$ cat src/rtl/portal_pipe_dispatch_if.sv
// rtl/portal_pipe_dispatch_if.sv - pipe input and method channel bundle for portal_pipe_dispatch
interface portal_pipe_dispatch_if #(
    parameter int NUM_METHODS = 4,
    parameter int DATA_WIDTH  = 64,
    parameter int TAG_WIDTH   = 32
);
    logic                              pipe_enq_ena;
    logic [DATA_WIDTH+TAG_WIDTH-1:0]   pipe_enq_v;
    logic                              pipe_enq_rdy;
    logic [NUM_METHODS-1:0]            method_ena;
    logic [NUM_METHODS*DATA_WIDTH-1:0] method_v;
    logic [NUM_METHODS-1:0]            method_rdy;

    modport master (
        output pipe_enq_ena, pipe_enq_v, method_rdy,
        input  pipe_enq_rdy, method_ena, method_v
    );

    modport slave (
        input  pipe_enq_ena, pipe_enq_v, method_rdy,
        output pipe_enq_rdy, method_ena, method_v
    );
endinterface

$ cat src/rtl/portal_pipe_dispatch.sv
// rtl/portal_pipe_dispatch.sv - tag-decoded pipe word dispatcher with per-method FIFOs
module portal_pipe_dispatch #(
    parameter int NUM_METHODS = 4,
    parameter int DATA_WIDTH  = 64,
    parameter int TAG_WIDTH   = 32,
    parameter int TAG_BASE    = 1,
    parameter int FIFO_DEPTH  = 2,
    parameter int CNT_WIDTH   = 16
) (
    input  logic                                             CLK,
    input  logic                                             RST,
    portal_pipe_dispatch_if.slave                            bus,
    output logic [CNT_WIDTH-1:0]                             o_drop_count,
    output logic [TAG_WIDTH-1:0]                             o_last_bad_tag,
    output logic [NUM_METHODS*($clog2(FIFO_DEPTH)+1)-1:0]    o_occupancy
);
    localparam int PW = $clog2(FIFO_DEPTH);
    localparam int CW = PW + 1;
    localparam logic [TAG_WIDTH-1:0] LP_BASE  = TAG_WIDTH'(TAG_BASE);
    localparam logic [TAG_WIDTH-1:0] LP_NUM   = TAG_WIDTH'(NUM_METHODS);
    localparam logic [CW-1:0]        LP_DEPTH = CW'(FIFO_DEPTH);

    logic [TAG_WIDTH-1:0]   w_tag;
    logic [DATA_WIDTH-1:0]  w_data;
    logic [TAG_WIDTH-1:0]   w_off;
    logic                   w_tag_ok;
    logic                   w_drop;
    logic [NUM_METHODS-1:0] w_hit;
    logic [NUM_METHODS-1:0] w_full;
    logic [NUM_METHODS-1:0] w_push;
    logic [NUM_METHODS-1:0] w_pop;

    logic [CNT_WIDTH-1:0]   r_drop_count;
    logic [TAG_WIDTH-1:0]   r_last_bad_tag;

    assign w_tag  = bus.pipe_enq_v[TAG_WIDTH-1:0];
    assign w_data = bus.pipe_enq_v[TAG_WIDTH +: DATA_WIDTH];
    assign w_off  = w_tag - LP_BASE;

    // The explicit lower bound stops tags below the base from aliasing into range.
    assign w_tag_ok = (w_tag >= LP_BASE) && (w_off < LP_NUM);
    assign w_drop   = bus.pipe_enq_ena && !w_tag_ok;

    assign bus.pipe_enq_rdy = !w_tag_ok || ~|(w_hit & w_full);

    generate
        for (genvar c = 0; c < NUM_METHODS; c++) begin : gen_ch
            logic [DATA_WIDTH-1:0] r_mem [FIFO_DEPTH];
            logic [PW-1:0]         r_wptr;
            logic [PW-1:0]         r_rptr;
            logic [CW-1:0]         r_count;

            assign w_hit[c]  = w_tag_ok && (w_off == TAG_WIDTH'(c));
            assign w_full[c] = (r_count == LP_DEPTH);
            assign w_push[c] = bus.pipe_enq_ena && w_hit[c] && !w_full[c];
            assign w_pop[c]  = (r_count != '0) && bus.method_rdy[c];

            assign bus.method_ena[c]                          = (r_count != '0);
            assign bus.method_v[c*DATA_WIDTH +: DATA_WIDTH]   = r_mem[r_rptr];
            assign o_occupancy[c*CW +: CW]                    = r_count;

            // Storage is cleared on reset so an idle channel never presents X.
            always_ff @(posedge CLK) begin
                if (RST) begin
                    for (int i = 0; i < FIFO_DEPTH; i++) begin
                        r_mem[i] <= '0;
                    end
                    r_wptr  <= '0;
                    r_rptr  <= '0;
                    r_count <= '0;
                end else begin
                    if (w_push[c]) begin
                        r_mem[r_wptr] <= w_data;
                        r_wptr        <= r_wptr + 1'b1;
                    end
                    if (w_pop[c]) begin
                        r_rptr <= r_rptr + 1'b1;
                    end
                    case ({w_push[c], w_pop[c]})
                        2'b10:   r_count <= r_count + 1'b1;
                        2'b01:   r_count <= r_count - 1'b1;
                        default: r_count <= r_count;
                    endcase
                end
            end
        end
    endgenerate

    always_ff @(posedge CLK) begin
        if (RST) begin
            r_drop_count   <= '0;
            r_last_bad_tag <= '0;
        end else if (w_drop) begin
            if (r_drop_count != '1) begin
                r_drop_count <= r_drop_count + 1'b1;
            end
            r_last_bad_tag <= w_tag;
        end
    end

    assign o_drop_count   = r_drop_count;
    assign o_last_bad_tag = r_last_bad_tag;
endmodule
$ cat src/flat_wrapper.sv
// flat-port wrapper written by rule: the top's interface ports become plain ports
module portal_pipe_dispatch_flat 
#(
    parameter int NUM_METHODS = 4,
    parameter int DATA_WIDTH  = 64,
    parameter int TAG_WIDTH   = 32,
    parameter int TAG_BASE    = 1,
    parameter int FIFO_DEPTH  = 2,
    parameter int CNT_WIDTH   = 16
)
  (CLK, RST, o_drop_count, o_last_bad_tag, o_occupancy, bus_pipe_enq_ena, bus_pipe_enq_v, bus_method_rdy, bus_pipe_enq_rdy, bus_method_ena, bus_method_v);
  portal_pipe_dispatch_if #(.NUM_METHODS(NUM_METHODS), .DATA_WIDTH(DATA_WIDTH), .TAG_WIDTH(TAG_WIDTH)) bus_i ();
  input  logic CLK;
  input  logic RST;
  output logic [CNT_WIDTH-1:0] o_drop_count;
  output logic [TAG_WIDTH-1:0] o_last_bad_tag;
  output logic [NUM_METHODS*($clog2(FIFO_DEPTH)+1)-1:0] o_occupancy;
  input wire logic [$bits(bus_i.pipe_enq_ena)-1:0] bus_pipe_enq_ena;
  input wire logic [$bits(bus_i.pipe_enq_v)-1:0] bus_pipe_enq_v;
  input wire logic [$bits(bus_i.method_rdy)-1:0] bus_method_rdy;
  output wire logic [$bits(bus_i.pipe_enq_rdy)-1:0] bus_pipe_enq_rdy;
  output wire logic [$bits(bus_i.method_ena)-1:0] bus_method_ena;
  output wire logic [$bits(bus_i.method_v)-1:0] bus_method_v;
  assign bus_i.pipe_enq_ena = bus_pipe_enq_ena;
  assign bus_i.pipe_enq_v = bus_pipe_enq_v;
  assign bus_i.method_rdy = bus_method_rdy;
  assign bus_pipe_enq_rdy = bus_i.pipe_enq_rdy;
  assign bus_method_ena = bus_i.method_ena;
  assign bus_method_v = bus_i.method_v;
  portal_pipe_dispatch #(.NUM_METHODS(NUM_METHODS), .DATA_WIDTH(DATA_WIDTH), .TAG_WIDTH(TAG_WIDTH), .TAG_BASE(TAG_BASE), .FIFO_DEPTH(FIFO_DEPTH), .CNT_WIDTH(CNT_WIDTH)) u_core (.CLK(CLK), .RST(RST), .bus(bus_i), .o_drop_count(o_drop_count), .o_last_bad_tag(o_last_bad_tag), .o_occupancy(o_occupancy));
endmodule
$ cat config.mk
export PLATFORM = asap7
export DESIGN_NAME = portal_pipe_dispatch_flat
export DESIGN_NICKNAME = d
export VERILOG_FILES = /design/src/rtl/portal_pipe_dispatch_if.sv /design/src/rtl/portal_pipe_dispatch.sv /design/src/flat_wrapper.sv
export SDC_FILE = /design/constraint.sdc
export NUM_CORES = 1
export LEC_CHECK = 0
export ABC_AREA = 1
export CAP_MARGIN = 20
export CORE_MARGIN = 1
export CORE_UTILIZATION = 64
export CORNER = TC
export DETAILED_ROUTE_END_ITERATION = 10
export DONT_BUFFER_PORTS = 1
export PLACE_DENSITY_LB_ADDON = 0.08
export SLEW_MARGIN = 20
export SYNTH_ARGS = -nofsm -noshare
export SYNTH_HDL_FRONTEND = slang
export SYNTH_SLANG_ARGS = --single-unit
$ cat constraint.sdc
# times in ps, capacitances in fF
create_clock -name CLK -period 450 [get_ports CLK]
set_input_delay 0 -clock CLK [delete_from_list [all_inputs] [get_ports CLK]]
set_output_delay 0 -clock CLK [all_outputs]
set_load 0.5 [all_outputs]
==> flow_summary.ini, run 1 <==
[pwr]
netSwitchingPower_mw = 0.725
seqPwrFrac_pct = 50.8
peakVddDrop_uv = 3930
combPwrFrac_pct = 8.3
power_switching_share_pct = 24.0
power.density_nw_per_um2 = 6090
leakagePower_nw = 458
internal_power_mw = 2.30
clockPowerShare_pct = 40.9

[cells_and_area]
diodes = 0
layout-drive-gt1-share_pct = 26.8
area_growth_pct = 15.1
nets = 3932

[min_path]
hp-start = bus_pipe_enq_v[78]
hp-class = input pin to flip-flop
holdPathStages = 6
hold_end = u_core.gen_ch[2].r_mem[1][46]

[timing]
setup_viol = 0
fmax_mhz = 2220
max_slew.worst_pin.slew_ps = 239
period_minus_slack_ps = 450
holdWs_ps = 5.33
setup_ws_ps = 0.134
relSlewSlack_pct = 25.3
drv_slew = 0
rsz0062_at_grt = no
timing.final.crit_share_pct = 100
hold_viol = 0
fin_setup_tns_ps = 0
skew_ps = 10.6

[floorplanning]
pin_count = 420
die_h_um = 27.9
start_util_pct = 64.8
die_w_um = 27.9
die_area_um2 = 781
core_region_area_um2 = 665
std_cell_rows = 95

[clocking]
clock_path_buffers = 3
htreeDepth = 2
clkTransAtPathRegs_ps = 18
insertion_delay_ps = 94
cts-root-buf = BUFx8
clkSinkCount = 580
cts_tree = done
cts_buffers = 34

[placed_design]
numPortBuffers = 0
dp_slack_ps = 8.05
gp_congestion = 0.580
dp_hpwl_um = 6590

[setup_path]
critical_path_class = input pin to flip-flop
reg2reg_depth = 11
cp.required_ps = 535
r2r-start = u_core.o_drop_count[1]
worst_setup_path_end_kind = flip-flop
r2r_setup_slack_ps = 23
arrival_ps = 535
r2r_end = u_core.o_drop_count[6]
crit_fanout = 34
start_kind = input pin

[global_routing]
grt_pass1_wl_um = 15500
grt.total_usage_pct = 15.4
overflow = 0
grt_max_degree = 79
grt_pass1_vias = 28100

[detailed_routing]
antenna_left = 0
route.detailed.drc = 0
drtPass1Iterations = 7
vias_per_cell = 7.47
vias = 30600
drtIter0Drc = 501
wl_per_cell_um = 2.58
routed_wl_um = 10600

[logic_synthesis]
yosys_warnings = 1
syn_area_um2 = 431
ys_seq_area_share_pct = 39.3
synth-seq-cells = 580
synthCells = 3255
synth_cell_types = 32
synth_area_per_cell_um2 = 0.132
syn_nets = 3358

[status]
status = complete, no violations

[flow_run]
cap_viol_max_count = 0
-- cells in the mapped netlist --
| cell type | count | area, um2 |
|---|---|---|
| INVx1 | 409 | 17.9 |
| OR2x2 | 3 | 0.262 |
| AOI211x1 | 1 | 0.175 |
| OR3x1 | 3 | 0.262 |
| OAI21x1 | 209 | 24.4 |
| AO21x1 | 273 | 23.9 |
| BUFx4f | 37 | 4.32 |
| NAND2x2 | 3 | 0.437 |
| NAND2x1 | 444 | 38.8 |
| NOR2x2 | 5 | 0.729 |
| AND4x1 | 1 | 0.102 |
| AND5x1 | 2 | 0.233 |
| NAND3x1 | 393 | 63.0 |
| BUFx5 | 2 | 0.233 |
| BUFx6f | 1 | 0.146 |
| NOR3x1 | 10 | 1.60 |
| AOI221x1 | 1 | 0.204 |
| AND2x2 | 18 | 1.57 |
| XOR2x2 | 12 | 1.92 |
| AND3x1 | 20 | 1.75 |
| BUFx2 | 192 | 14.0 |
| AOI21x1 | 13 | 1.52 |
| BUFx3 | 58 | 5.07 |
| XNOR2x2 | 4 | 0.642 |
| NOR2x1 | 339 | 29.7 |
| NAND3x2 | 3 | 0.875 |
| OAI22x1 | 128 | 18.7 |
| INVx2 | 1 | 0.0583 |
| AO31x2 | 1 | 0.233 |
| OR4x1 | 5 | 0.510 |
| DFFHQNx1 | 580 | 169 |
| OA21x2 | 84 | 8.57 |
-- power by group through the flow --
| stage | clock (mW) | combinational (mW) | sequential (mW) |
|---|---|---|---|
| after floorplan | 0 | 0.147 | 1.59 |
| after global placement | 0 | 0.121 | 1.59 |
| after detailed placement | 0 | 0.122 | 1.59 |
| after CTS | 1.23 | 0.233 | 1.54 |
| after global routing | 1.28 | 0.258 | 1.53 |
| final | 1.24 | 0.251 | 1.54 |
-- layout make-up --
cell class / count / area [um2]
repair buffers: 828 / 66.5
inverters: 410 / 18.0
clock buffers: 49 / 13.9
fillers: 3064 / 169
multi-input cells: 1975 / 220
well taps: 238 / 6.94
clock inverters: 12 / 1.56
flip-flops and latches: 580 / 169
-- cells in the final DEF (no fill, tap or decap), types with 4 or more instances in the layout --
master    instances
AND3x1           20
DFFHQNx3          4
OA21x2           84
AND2x2           18
AO21x1          270
NOR2x2            5
BUFx10            6
NAND2x1         444
XNOR2x2           4
OAI21x1         209
BUFx6f           34
BUFx24           11
XOR2x2           12
AOI21x1          13
DFFHQNx1        576
BUFx3            45
OR4x1             5
NOR3x1           10
BUFx16f          31
INVx5             4
BUFx8             5
NAND3x1         393
BUFx2           739
OAI22x1         128
INVx1           408
INVx3             5
BUFx4f            6
NOR2x1          339
-- critical path, cell delays in order --
cell and delay, ps:
BUFx2 13, BUFx2 17, BUFx2 23, NOR2x2 16, NAND2x2 19, NOR2x2 35
NAND2x1 32, NOR2x1 23, XOR2x2 37, NOR2x1 11, NAND3x1 28, NOR2x2 28
NAND3x2 28, NOR2x1 29, BUFx6f 35, NAND3x1 42, BUFx2 29, OAI21x1 10
BUFx2 19
-- flip-flops by register name, indices dropped and copies added, names as in the netlist, named ones only --
signal / cells
u_core.o_last_bad_tag: 32
u_core.gen_ch.r_mem: 512
u_core.gen_ch.r_wptr: 4
u_core.gen_ch.r_count: 8
u_core.o_drop_count: 16
u_core.gen_ch.r_rptr: 4
-- layer usage --
metal / routed length [um] / GRT usage (%) / vias to the layer above / share of wire (%)
M3: 5260 / 32.3 / 2072 / 50
M1: - / - / 11500 / -
M4: 1340 / 5.95 / 384 / 13
M6: 4 / 0 / 2 / 0.038
M2: 3570 / 33.6 / 16600 / 34
M7: 3 / 0 / - / 0.028
M5: 400 / 3.29 / 8 / 3.8
-- stage by stage --
step / cell area (um2) / utilization, % / power, mW / std cells
after floorplan: 431 / - / 1.74 / 3255
after global placement: 426 / 64.1 / 1.71 / 3291
after detailed placement: 426 / 64.1 / 1.71 / 3291
after CTS: 491 / 73.8 / 3.01 / 4026
after global routing: 496 / 74.6 / 3.07 / 4092
final: 496 / 74.6 / 3.02 / 4092
-- how the worst max path moves through the flow --
stage | cells past startpoint | slack, ps | from | to
2_1_floorplan | 16 | 49 | bus_pipe_enq_v[11] | u_core.gen_ch[1].r_mem[0][10]
3_3_place_gp | 14 | 14 | bus_pipe_enq_v[2] | u_core.gen_ch[3].r_mem[1][33]
3_5_place_dp | 14 | 8 | bus_pipe_enq_v[8] | u_core.gen_ch[3].r_mem[1][34]
4_1_cts | 11 | 37 | u_core.o_drop_count[1] | u_core.o_drop_count[6]
5_1_grt | 19 | 2 | bus_pipe_enq_v[1] | u_core.gen_ch[2].r_mem[1][42]
6_report | 19 | 0.1 | bus_pipe_enq_v[1] | u_core.gen_ch[2].r_mem[1][42]
-- timing repair --
action | CTS | global route
resized for setup | 0 | 0
endpoints found under the hold margin | 579 | 19
setup buffers | 0 | 0
hold buffers | 674 | 64
-- logic make-up (layout without fill, tap and decap cells) --
| group | count (synthesis) | count (layout) | synth area share [%] |
|---|---|---|---|
| flops | 580 | 580 | 39.3 |
| buf+inv | 700 | 1299 | 9.68 |
| xor+xnor | 16 | 16 | 0.596 |
| simple gates | 1249 | 1249 | 32.5 |
| compound gates | 710 | 710 | 18.0 |
Note: power is estimated with default switching activity, not from simulation.
==> inputs of run 2 (changes only) <==
Settings changed: CORE_UTILIZATION 64 to 48.
==> flow_summary.ini, run 2 (synthesis results as in run 1) <==
[status]
status = complete, no violations

[clocking]
insertion_delay_ps = 94
cts_tree = done
post_cts.repair.setup_buffers = 0
clkTransAtPathRegs_ps = 16
clkSinkCount = 580
htreeDepth = 2
cts-root-buf = BUFx8
clock_path_buffers = 3
cts_buffers = 35

[cells_and_area]
final_cell_mix = BUFx2 (774), DFFHQNx1 (576), NAND2x1 (444), INVx1 (408), NAND3x1 (393)
layout_commonest_cell = BUFx2
fillers = 4483
area_growth_pct = 16.2
stdcell_count = 4172
multi_input_area_um2 = 220
regArea_um2 = 169
diodes = 0
final_core_util_pct = 56.4
layout-drive-gt1-share_pct = 27.5
nets = 3973
largest_reg_flops = 512
top_register = u_core.gen_ch.r_mem

[setup_path]
crit_family = simple AND/OR/NAND/NOR gates
cp_slowest_cell = BUFx10
path_buf_inv = 5
crit_path_cell_trace = BUFx2 -> BUFx2 -> NOR2x2 -> NAND2x2 -> NOR2x2 -> NAND2x1 -> NOR2x1 -> XOR2x2 -> NOR2x1 -> NAND3x1 -> NOR2x2 -> NAND3x2 -> NOR2x1 -> BUFx10 -> NAND3x1 -> BUFx2 -> OAI21x1 -> BUFx2
cp.required_ps = 534
critical_path_class = input pin to flip-flop
arrival_ps = 527
start_kind = input pin
worst_setup_path_end_kind = flip-flop
slowest_delay_ps = 40
cpMostUsedCell = BUFx2
crit_fanout = 37

[global_routing]
grt_use_m3_pct = 26.1
grt_pass1_wl_um = 16100
grt_pass1_vias = 27800
m4_usage_pct = 4.30
grt.busiest_layer = M2
grt_max_degree = 79
grtUsagem2_pct = 27.9
grt.total_usage_pct = 12.5
overflow = 0

[timing]
holdWs_ps = 4.99
setup_viol = 0
drv_slew = 0
fin_setup_tns_ps = 0
max_slew.worst_pin.slew_ps = 239
hold_viol = 0
timing.final.crit_share_pct = 98.4
skew_ps = 10.1
period_minus_slack_ps = 443
fmax_mhz = 2260
rsz0062_at_grt = no
relSlewSlack_pct = 25.2

[pwr]
finalPower_mw = 3.13
peakVddDrop_uv = 3150
power.density_nw_per_um2 = 6250
leakagePower_nw = 463

[floorplanning]
die_w_um = 32.0
pin_count = 420
start_util_pct = 48.5
die_h_um = 32.0
die_area_um2 = 1020
core_region_area_um2 = 889
std_cell_rows = 110

[placed_design]
dp_hpwl_um = 7060
gp_congestion = 0.563
numPortBuffers = 0
dpl.cell_count = 3339

[detailed_routing]
vias_per_cell = 7.18
wl_per_cell_um = 2.63
route.detailed.drc = 0
drtIter0Drc = 453
antenna_left = 0
routed_wl_um = 11000
drtPass1Iterations = 4
vias = 30000

[flow_run]
cap_viol_max_count = 0

[min_path]
hp-class = input pin to flip-flop
run 2: changes by cell type in the layout (fill, tap and decap cells not counted), sizes merged:
| cell | change |
|---|---|
| BUF | +48 |
| CKINVDC | -2 |
| INV | -4 |
run 2: worst paths after layout:
kind	startpoint	to	slack (ps)	cells after the start
setup / recovery	bus_pipe_enq_v[0]	u_core.gen_ch[2].r_mem[1][45]	7	18
hold / removal	bus_pipe_enq_v[24]	u_core.o_last_bad_tag[24]	5	6
setup reg to reg	u_core.o_drop_count[0]	u_core.o_drop_count[6]	38	11
hold reg to reg	u_core.gen_ch[0].r_mem[1][42]	u_core.gen_ch[0].r_mem[1][42]	53	1
run 2: report_power, final:
group	internal (mW)	leakage (nW)	switching, mW	total [mW]
logic	0.0978	310	0.151	0.249
registers	1.53	127	0.00215	1.54
clock network	0.773	26.0	0.569	1.34
run 2: stage by stage:
stage	instance area [um2]	setup WS, ps
after floorplan	431	48.8
after global placement	428	13.0
after detailed placement	428	12.6
after CTS	494	43.2
after global routing	501	4.85
final	501	7.12
run 2: final cells by class:
| cell class | instances | share of cell area [%] |
|---|---|---|
| multi-input cells | 1975 | 44.0 |
| flip-flops and latches | 580 | 33.8 |
| repair buffers | 868 | 13.7 |
| inverters | 410 | 3.59 |
| clock buffers | 57 | 3.24 |
| well taps | 276 | 1.61 |
| clock inverters | 6 | 0.102 |
run 2: worst reg2reg max path: stages (launching register included):
cell	delay, ps
DFFHQNx1	65
NOR2x1	23
AND2x2	27
AND3x1	31
AND3x1	36
AND2x2	31
AND3x1	34
NAND2x1	15
AND3x1	47
NAND2x1	37
AND2x2	27
OA21x2	21
run 2: repair_timing:
| action | CTS | global route |
|---|---|---|
| setup endpoints to repair | 0 | 0 |
| resized for setup | 0 | 0 |
| endpoints found under the hold margin | 579 | 24 |
| hold buffers | 684 | 86 |
run 2: layer usage:
layer	up-vias	wire length (um)	share of wire, %
M7	-	0	0
M6	2	0	0
M5	4	336	3.1
M4	305	1040	9.5
M3	1464	5380	49
M2	16600	4220	38
M1	11600	-	-
